### src/rtl/hazard_ctrl.sv
// Stall/flush controller for the 5-stage pipeline: load-use, control and divider hazards.
// Define HAZARD_PERF_EN to build the stall_cycles performance counter.
module hazard_ctrl #(
    parameter int unsigned DIV_LAT = 32,
    parameter int unsigned CNT_W   = 6
) (
    input  logic        clk,
    input  logic        reset,
    input  logic [4:0]  id_rs,
    input  logic [4:0]  id_rt,
    input  logic        id_use_rs,
    input  logic        id_use_rt,
    input  logic        id_jump,
    input  logic        id_is_div,
    input  logic        id_reads_hilo,
    input  logic        ex_memread,
    input  logic [4:0]  ex_rd,
    input  logic        ex_branch_taken,
    output logic        pc_we,
    output logic        ifid_we,
    output logic        ifid_flush,
    output logic        idex_flush,
    output logic        div_start,
    output logic        div_busy,
    output logic [31:0] stall_cycles
);

    typedef enum logic [0:0] {StRun, StDivBusy} state_e;

    state_e           state_q, state_d;
    logic [CNT_W-1:0] cnt_q, cnt_d;
    logic             load_use;
    logic             div_hazard;

    assign load_use = ex_memread && (ex_rd != 5'd0) &&
                      ((id_use_rs && (id_rs == ex_rd)) || (id_use_rt && (id_rt == ex_rd)));
    assign div_hazard = (state_q == StDivBusy) && (id_reads_hilo || id_is_div);

    always_comb begin
        pc_we      = 1'b1;
        ifid_we    = 1'b1;
        ifid_flush = 1'b0;
        idex_flush = 1'b0;
        div_start  = 1'b0;
        div_busy   = (state_q == StDivBusy);
        if (!reset) begin
            pc_we      = 1'b0;
            ifid_we    = 1'b0;
            ifid_flush = 1'b1;
            idex_flush = 1'b1;
            div_busy   = 1'b0;
        end else if (ex_branch_taken) begin
            // ID holds a wrong-path instruction, so nothing below may act on it.
            ifid_flush = 1'b1;
            idex_flush = 1'b1;
        end else if (load_use || div_hazard) begin
            pc_we      = 1'b0;
            ifid_we    = 1'b0;
            idex_flush = 1'b1;
        end else begin
            ifid_flush = id_jump;
            div_start  = (state_q == StRun) && id_is_div;
        end
    end

    always_comb begin
        state_d = state_q;
        cnt_d   = cnt_q;
        unique case (state_q)
            StRun: begin
                if (div_start) begin
                    state_d = StDivBusy;
                    cnt_d   = CNT_W'(DIV_LAT);
                end
            end
            StDivBusy: begin
                if (cnt_q == CNT_W'(1)) begin
                    state_d = StRun;
                    cnt_d   = '0;
                end else begin
                    cnt_d = cnt_q - CNT_W'(1);
                end
            end
            default: begin
                state_d = StRun;
                cnt_d   = '0;
            end
        endcase
    end

    always_ff @(posedge clk) begin
        if (!reset) begin
            state_q <= StRun;
            cnt_q   <= '0;
        end else begin
            state_q <= state_d;
            cnt_q   <= cnt_d;
        end
    end

`ifdef HAZARD_PERF_EN
    logic [31:0] perf_q;

    always_ff @(posedge clk) begin
        if (!reset) begin
            perf_q <= '0;
        end else if (!pc_we && (perf_q != 32'hFFFF_FFFF)) begin
            perf_q <= perf_q + 32'd1;
        end
    end

    assign stall_cycles = perf_q;
`else
    assign stall_cycles = 32'd0;
`endif

endmodule
### config.mk
export PLATFORM = ihp-sg13g2
export DESIGN_NAME = hazard_ctrl
export DESIGN_NICKNAME = d
export VERILOG_FILES = /design/src/rtl/hazard_ctrl.sv
export SDC_FILE = /design/constraint.sdc
export NUM_CORES = 1
export LEC_CHECK = 0
export BUFFER_PORTS_ARGS = -buffer_cell sg13g2_buf_2
export CAP_MARGIN = 5
export CORE_AREA = 24 24 87 90
export CTS_CLUSTER_DIAMETER = 200
export CTS_CLUSTER_SIZE = 8
export DETAILED_ROUTE_END_ITERATION = 16
export DIE_AREA = 0 0 111 114
export HOLD_SLACK_MARGIN = 0.06
export PLACE_DENSITY = 0.69
export SYNTH_ARGS = -nofsm -noshare
export SYNTH_HDL_FRONTEND = slang
export SYNTH_SLANG_ARGS = --single-unit
export TNS_END_PERCENT = 30
### constraint.sdc
create_clock -name clk -period 1.5 [get_ports clk]
set_input_delay 0.3 -clock clk [delete_from_list [all_inputs] [get_ports clk]]
set_output_delay 0.3 -clock clk [all_outputs]
set_load 0.03 [all_outputs]
==> impl_metrics.py, run 1 <==
metrics = {
    "clocking": {
        "clk_path_buf_depth": 2,
        "cts_tree": "built",
        "clock_latency_ns": 0.16,
        "cts_root_buf": "buf_2",
        "htree_levels": 1,
        "numClockSinks": 7,
        "hold_buffers": 0,
        "clk_pin_slew_worst_paths_ns": 0.06,
        "cts-buffers-inserted": 3,
    },
    "timing": {
        "hold_ws_ns": 0.3230,
        "finalHoldViolCount": 0,
        "slew_headroom_pct": 88.14,
        "period_minus_slack_ns": 1.427,
        "fin_crit_sh_pct": 95.13,
        "fin_skew_ns": 0.01205,
        "layout_setup_ws_ns": 0.07310,
        "drv_fanout": 0,
        "worst_slew_pin_slew_ns": 0.2975,
        "slew_violations": 0,
        "grt_setup_unrepaired": "yes",
        "fmax_mhz": 700.8,
        "finalSetupViolCount": 0,
    },
    "synth": {
        "avgSynthCellArea_um2": 11.43,
        "synth_seq_area_share_pct": 25.00,
        "netlist_top_cells_count": "34 x buf_1, 10 x a21oi_1, 10 x inv_1, 8 x xor2_1",
        "synth_most_common_cell": "buf_1",
        "synthCells": 120,
        "synth_area_um2": 1372,
        "synth-xor-area-share_pct": 10.58,
        "synth_compound_area_share_pct": 16.79,
        "ys_ff_latch": 7,
        "yosysTopAreaCell": "dfrbpq_1",
        "muxShareOfSynthArea_pct": 0,
        "yosysWarnings": 1,
        "yosys_most_used_dff": "dfrbpq_1",
        "synth_comb_area_leader": "simple AND/OR/NAND/NOR gates",
        "synthSimpleGateAreaFrac_pct": 23.55,
        "synthTopCellsByArea": "dfrbpq_1 25%, buf_1 18%, xor2_1 8.5%",
        "netlist.area_leader.share_pct": 25.00,
        "ys_types": 24,
    },
    "finish": {
        "antenna_cells": 0,
        "finalNonFillerCells": 162,
        "area_delta_synth_final_pct": 39.68,
        "regArea_um2": 342.9,
        "drive_above_1_share_pct": 25.93,
        "nFillCells": 230,
        "fin_util_pct": 50.38,
        "layout.nets": 187,
        "multiInputGateArea_um2": 736.6,
    },
    "worst_setup_path": {
        "crit_family": "buffers and inverters",
        "critPathKind": "in2out",
        "crit_slowest_cell": "nor4_2",
        "critPathCaptureType": "primary output",
        "cp_max_fo": 3,
        "slowest_delay_ns": 0.16,
        "crit_arrival_ns": 1.13,
        "path_cells": "buf_8, xor2_1, nor4_2, a22oi_1, o21ai_1, buf_2, o21ai_1, buf_2",
        "required_ns": 1.20,
        "cp-start-kind": "input pin",
        "crit_buf_inv": 3,
    },
    "detailed_routing": {
        "vias": 793,
        "drt_pre_antenna_iters": 4,
        "totalWireLength_um": 4103,
        "wl_per_cell_um": 25.33,
        "drt_iter0_drc": 77,
        "post-route-drc-count": 0,
        "avgViaCountPerCell": 4.895,
        "ant_nets": 0,
    },
    "global_routing": {
        "grt_pass1_wl_um": 5724,
        "antenna_found_initial": 0,
        "grt-ovfl-total": 0,
        "first_global_vias": 769,
        "grt_util_all_layers_pct": 4.322,
        "grt_max_degree": 8,
    },
    "floorplan": {
        "die_area_um2": 12650,
        "ios": 62,
        "chipWidth_um": 111,
        "core-area_um2": 3803,
        "taps": 0,
        "die_h_um": 114,
        "rows": 16,
        "start_util_pct": 36.07,
    },
    "pwr": {
        "powerDensity_nw_per_um2": 297.2,
        "power.leakage_nw": 127.4,
        "irDropWorstVdd_uv": 3562,
    },
    "placement": {
        "port-buffer-count": 29,
        "dp_slack_ns": -0.007987,
        "dpl.hpwl_um": 3530,
        "dp_cells": 156,
        "gp_congestion": 0.5352,
    },
    "flow_run": {
        "maxCapViolCount": 0,
    },
    "run_status": {
        "outcome": "finished, final reports clean",
    },
    "worst_hold_path": {
        "hold_class": "in2reg",
    },
}
-- worst reg2reg max path, delay by kind of cell (launching register included) --
kind	cells	stage delay, ns
buf+inv	2	0.32
flops	1	0.24
compound gates	3	0.23
simple gates	1	0.13
-- sequential cells by signal, summed over array words and instances, names as in the netlist --
signal and count:
state_q 1, cnt_q 6
-- per-stage QoR --
stage / cell area, um2 / setup TNS [ns] / power [W]
after floorplan: 1658 / -0.01891 / 0.0004214
after global placement: 1695 / -0.01958 / 0.0004496
after detailed placement: 1695 / -0.02077 / 0.0004534
after CTS: 1749 / 0 / 0.0005435
after global routing: 1916 / -0.03118 / 0.0006021
final: 1916 / 0 / 0.0005694
-- layer usage --
layer,vias up,global-route usage (%),wire length (um)
Metal1,419,-,-
Metal2,360,12.03,2488
Metal3,14,6.081,1561
Metal4,0,0,53
Metal5,-,0,0
-- final cells by class --
type	instances	share of cell area, %
repair buffers	36	24.34
tie cells	39	14.77
inverters	10	2.841
clock inverters	1	0.2841
clock buffers	3	1.420
multi-input cells	66	38.45
flip-flops and latches	7	17.90
-- placed cells by master, fill, tap and decap left out, types with 4 or more instances in the layout --
cell type	Yosys	layout
buf_2	0	27
tielo	1	32
nor2_1	7	7
tiehi	1	7
o21ai_1	6	6
inv_1	10	11
a21oi_1	10	9
xor2_1	8	8
nand2_1	4	4
nor3_1	4	4
dfrbpq_1	7	7
buf_1	34	5
-- logic make-up (layout without fill, tap and decap cells) --
kind of cell    count (synthesis)  in the layout
compound gates                 23             23
xor+xnor                       10             10
buf+inv                        45             50
flops                           7              7
other cells                     2             39
simple gates                   33             33
-- what timing repair did --
item,4_1_cts,5_1_grt
gates resized for setup,2,12
pin swaps,2,9
endpoints found under the setup margin,3,5
endpoints found under the hold margin,0,0
setup buffers,0,2
-- worst paths after layout --
path	startpoint	end	slack, ns	cells past startpoint
max	ex_rd[3]	ifid_flush	0.07	8
min	reset	cnt_q[5]	0.32	3
max reg2reg	state_q	cnt_q[5]	0.45	6
min reg2reg	cnt_q[5]	cnt_q[5]	0.36	2
-- power by group --
part	internal (W)	switching [W]	total, W
clock	0.0000416	0.0000470	0.0000887
combinational	0.0000742	0.000125	0.000199
sequential	0.000272	0.00000951	0.000282
total	0.000388	0.000182	0.000569
Note: power is estimated with default switching activity, not from simulation.
==> run 2: changes to the inputs <==
- CTS_BUF_LIST: unset -> sg13g2_buf_4
==> impl_metrics.py, run 2 (synthesized netlist as in run 1, its figures left out) <==
metrics = {
    "global_routing": {
        "grt-ovfl-total": 0,
        "grt_max_degree": 8,
        "grt_util_all_layers_pct": 4.355,
        "grt_pass1_wl_um": 5738,
        "first_global_vias": 768,
        "antenna_found_initial": 0,
    },
    "placement": {
        "port-buffer-count": 29,
        "dpl.hpwl_um": 3530,
        "dp_slack_ns": -0.007987,
        "gp_congestion": 0.5352,
    },
    "detailed_routing": {
        "drt_iter0_drc": 76,
        "drt_pre_antenna_iters": 4,
        "avgViaCountPerCell": 4.957,
        "totalWireLength_um": 4109,
        "wl_metal4_um": 56,
        "wl_metal3_um": 1565,
        "post-route-drc-count": 0,
        "ant_nets": 0,
        "metal2Wirelength_um": 2486,
        "wl_per_cell_um": 25.36,
        "vias": 803,
    },
    "timing": {
        "drv_fanout": 0,
        "finalSetupTns_ns": 0,
        "fmax_mhz": 700.3,
        "hold_ws_ns": 0.3245,
        "slew_headroom_pct": 88.15,
        "layout_setup_ws_ns": 0.07197,
        "grt_setup_unrepaired": "yes",
        "finalSetupViolCount": 0,
        "period_minus_slack_ns": 1.428,
        "slew_violations": 0,
        "fin_crit_sh_pct": 95.20,
        "worst_slew_pin_slew_ns": 0.2971,
        "fin_skew_ns": 0.005017,
        "finalHoldViolCount": 0,
    },
    "worst_setup_path": {
        "cp.depth": 8,
        "cp_max_fo": 3,
        "crit_slowest_cell": "nor4_2",
        "rrSetupSlack_ns": 0.45,
        "crit_arrival_ns": 1.13,
        "r2r_cells": 6,
        "required_ns": 1.20,
        "crit_buf_inv": 3,
        "crit_family": "buffers and inverters",
        "cp-start-kind": "input pin",
        "critPathKind": "in2out",
        "path_cells": "buf_8, xor2_1, nor4_2, a22oi_1, o21ai_1, buf_2, o21ai_1, buf_2",
        "critPathCaptureType": "primary output",
        "slowest_delay_ns": 0.16,
    },
    "floorplan": {
        "taps": 0,
        "core-area_um2": 3803,
        "chipWidth_um": 111,
        "rows": 16,
        "die_area_um2": 12650,
        "start_util_pct": 36.07,
        "die_h_um": 114,
        "ios": 62,
    },
    "finish": {
        "largest_registers": "cnt_q: 6 flops, state_q: 1 flops",
        "multiInputGateArea_um2": 736.6,
        "final_common_cell": "tielo",
        "final_cell_mix": "32 x tielo, 24 x buf_2, 11 x inv_1",
        "regArea_um2": 342.9,
        "largest_reg_flops": 6,
        "drive_above_1_share_pct": 25.93,
        "nFillCells": 227,
        "area_delta_synth_final_pct": 40.87,
        "top_register": "cnt_q",
        "layout.nets": 187,
        "antenna_cells": 0,
    },
    "worst_hold_path": {
        "hold_depth": 3,
        "hold_class": "in2reg",
    },
    "pwr": {
        "powerDensity_nw_per_um2": 313.4,
        "irDropWorstVdd_uv": 2735,
        "p_comb_share_pct": 32.9,
        "p_seq_share_pct": 46.6,
        "swShare_pct": 30.25,
        "switchingPower_w": 0.0001832,
        "clock_power_share_pct": 20.5,
        "p_int_w": 0.0004223,
        "power.leakage_nw": 127.5,
    },
    "flow_run": {
        "maxCapViolCount": 0,
    },
    "run_status": {
        "outcome": "finished, final reports clean",
    },
    "clocking": {
        "htree_levels": 1,
        "clock_latency_ns": 0.16,
        "cts_root_buf": "buf_4",
        "clk_path_buf_depth": 2,
        "clk_pin_slew_worst_paths_ns": 0.04,
        "cts-buffers-inserted": 3,
        "cts_tree": "built",
        "hold_buffers": 0,
        "numClockSinks": 7,
    },
}
-- run 2: area by class of cell --
type                       count  area share [%]
sequential                     7           17.75
multi-input combinational     66           38.12
clock buffer                   3           2.254
inverter                      10           2.817
timing repair buffer          36           24.13
tie                           39           14.65
clock inverter                 1          0.2817
-- run 2: power groups by stage --
stage               Clock (W)  Combinational [W]  Sequential (W)
global placement            0           0.000165        0.000285
CTS                  0.000126           0.000172        0.000283
detailed placement          0           0.000168        0.000285
floorplan                   0           0.000139        0.000282
global route         0.000139           0.000217        0.000284
finish               0.000124           0.000199        0.000282
-- run 2: worst register-to-register path: cells and delay by family (launching register included) --
kind	cells	stage delay, ns
buf+inv	2	0.33
flops	1	0.23
simple gates	1	0.13
compound gates	3	0.23
-- run 2: per-stage QoR --
stage          utilization (%)  cell area (um2)  total power (W)  std cells
2_1_floorplan                -             1658        0.0004214        157
3_3_place_gp             44.56             1695        0.0004496        156
3_5_place_dp             44.56             1695        0.0004534        156
4_1_cts                  46.42             1765        0.0005799        160
5_1_grt                  50.81             1932        0.0006398        162
6_report                 50.81             1932        0.0006057        162
-- run 2: timing repair --
action | in CTS | in global routing
gates resized for setup | 2 | 12
pin swaps | 2 | 9
gates cloned | 0 | 0
setup buffers | 0 | 2
setup endpoints to repair | 3 | 5
hold endpoints to repair | 0 | 0
-- run 2: path summary, 6_finish.rpt --
path / from / endpoint
setup / recovery: ex_rd[3] / ifid_flush
hold / removal: reset / cnt_q[5]
setup reg to reg: state_q / cnt_q[5]
hold reg to reg: cnt_q[5] / cnt_q[5]
-- run 2: metal layers --
| metal | track usage, % | part of all wire (%) | vias up |
|---|---|---|---|
| Metal5 | 0 | 0 | - |
| Metal4 | 0 | 1.4 | 0 |
| Metal3 | 5.996 | 38 | 10 |
| Metal2 | 12.30 | 61 | 372 |
| Metal1 | - | - | 421 |
==> run 3: changes to the inputs <==
- CAP_MARGIN: 5 -> 20
- PLACE_DENSITY: 0.69 -> 0.73
==> impl_metrics.py, run 3 (synthesized netlist as in run 1, its figures left out) <==
metrics = {
    "run_status": {
        "outcome": "finished, final reports clean",
    },
    "global_routing": {
        "grt-ovfl-total": 0,
        "grt_pass1_wl_um": 5868,
        "grt_max_degree": 8,
        "antenna_found_initial": 0,
        "first_global_vias": 812,
        "grt_util_all_layers_pct": 4.429,
    },
    "clocking": {
        "cts_root_buf": "buf_4",
        "numClockSinks": 7,
        "cts-buffers-inserted": 3,
        "clk_path_buf_depth": 2,
        "clk_pin_slew_worst_paths_ns": 0.03,
        "cts_tree": "built",
        "hold_buffers": 0,
        "htree_levels": 1,
        "clock_latency_ns": 0.16,
    },
    "timing": {
        "fin_crit_sh_pct": 96.81,
        "worst_slew_pin_slew_ns": 0.2678,
        "fmax_mhz": 688.6,
        "finalHoldViolCount": 0,
        "slew_headroom_pct": 89.32,
        "drv_fanout": 0,
        "period_minus_slack_ns": 1.452,
        "slew_violations": 0,
        "finalSetupViolCount": 0,
        "fin_skew_ns": 0.0008198,
        "grt_setup_unrepaired": "yes",
    },
    "finish": {
        "top_register": "cnt_q",
        "largest_reg_flops": 6,
        "finalNonFillerCells": 161,
        "final_common_cell": "tielo",
        "area_delta_synth_final_pct": 36.90,
        "nFillCells": 247,
        "largest_registers": "cnt_q: 6 flops, state_q: 1 flops",
        "fin_util_pct": 49.38,
        "drive_above_1_share_pct": 24.84,
        "antenna_cells": 0,
        "layout.nets": 186,
        "final_cell_mix": "32 x tielo, 22 x buf_2, 11 x inv_1",
    },
    "floorplan": {
        "chipWidth_um": 111,
        "core-area_um2": 3803,
        "die_area_um2": 12650,
        "die_h_um": 114,
        "rows": 16,
        "ios": 62,
        "start_util_pct": 36.07,
        "taps": 0,
    },
    "worst_setup_path": {
        "critPathLaunch": "ex_rd[0]",
        "required_ns": 1.20,
        "critPathKind": "in2out",
        "cp_max_fo": 3,
        "timing.rr.start": "cnt_q[0]",
        "critPathCaptureType": "primary output",
        "crit_arrival_ns": 1.15,
        "cp-start-kind": "input pin",
    },
    "pwr": {
        "power.leakage_nw": 126.7,
        "irDropWorstVdd_uv": 1773,
        "powerDensity_nw_per_um2": 318.5,
    },
    "detailed_routing": {
        "ant_nets": 0,
        "wl_per_cell_um": 25.19,
        "avgViaCountPerCell": 4.969,
        "drt_iter0_drc": 81,
        "totalWireLength_um": 4055,
        "post-route-drc-count": 0,
        "vias": 800,
        "drt_pre_antenna_iters": 4,
    },
    "flow_run": {
        "maxCapViolCount": 0,
    },
    "worst_hold_path": {
        "hp-start": "cnt_q[5]",
        "hold_class": "reg2reg",
    },
    "placement": {
        "dp_cells": 156,
        "dpl.hpwl_um": 3523,
        "port-buffer-count": 29,
        "gp_congestion": 0.5166,
    },
}
run 3: metal layers:
layer	routed length [um]	up-vias	track usage [%]	part of all wire, %
Metal5	0	-	0	0
Metal3	1369	17	5.655	34
Metal4	126	0	0	3.1
Metal1	-	419	-	-
Metal2	2559	364	13.11	63
run 3: worst paths after layout:
| kind | slack (ns) | to | depth (start not counted) |
|---|---|---|---|
| worst min register to register | 0.32 | cnt_q[5] | 2 |
| worst max-delay path | 0.05 | ifid_we | 7 |
| worst max register to register | 0.51 | cnt_q[4] | 5 |
| worst min-delay path | 0.32 | cnt_q[5] | 2 |
run 3: what timing repair did:
action,in CTS,in global routing
endpoints found under the setup margin,3,5
cloned,0,0
setup buffers,0,1
pin swaps,2,9
resized for setup,1,10
run 3: per-stage QoR:
| stage | hold slack, ns | setup WS (ns) | total power, W | cell area (um2) | TNS [ns] |
|---|---|---|---|---|---|
| after floorplan | 0.2894 | -0.01891 | 0.0004214 | 1658 | -0.01891 |
| after global placement | 0.3101 | 0.03826 | 0.0004495 | 1695 | 0 |
| after detailed placement | 0.3149 | -0.01773 | 0.0004534 | 1695 | -0.04307 |
| after CTS | 0.3211 | 0.01456 | 0.0005793 | 1755 | 0 |
| after global routing | 0.3379 | -0.02819 | 0.0006319 | 1878 | -0.09562 |
| final | 0.3226 | 0.04785 | 0.0005982 | 1878 | 0 |
run 3: final cells by class:
cell class                      instances  area, um2  share of cell area, %
Clock inverter                          1      5.443                 0.2899
Timing Repair Buffer                   35      411.9                  21.93
Multi-Input combinational cell         66      736.6                  39.23
Tie cell                               39      283.0                  15.07
Inverter                               10      54.43                  2.899
Sequential cell                         7      342.9                  18.26
Clock buffer                            3      43.55                  2.319
run 3: power breakdown:
group | internal (W) | switching (W) | total, W
combinational | 0.0000682 | 0.000124 | 0.000192
sequential | 0.000273 | 0.0000101 | 0.000283
clock | 0.0000751 | 0.0000477 | 0.000123
run 3: worst max-delay path, stage by stage:
cell	delay (ns)
buf_2	0.08
xor2_1	0.11
nor4_2	0.14
a22oi_1	0.09
o21ai_1	0.19
a21oi_2	0.12
buf_4	0.12
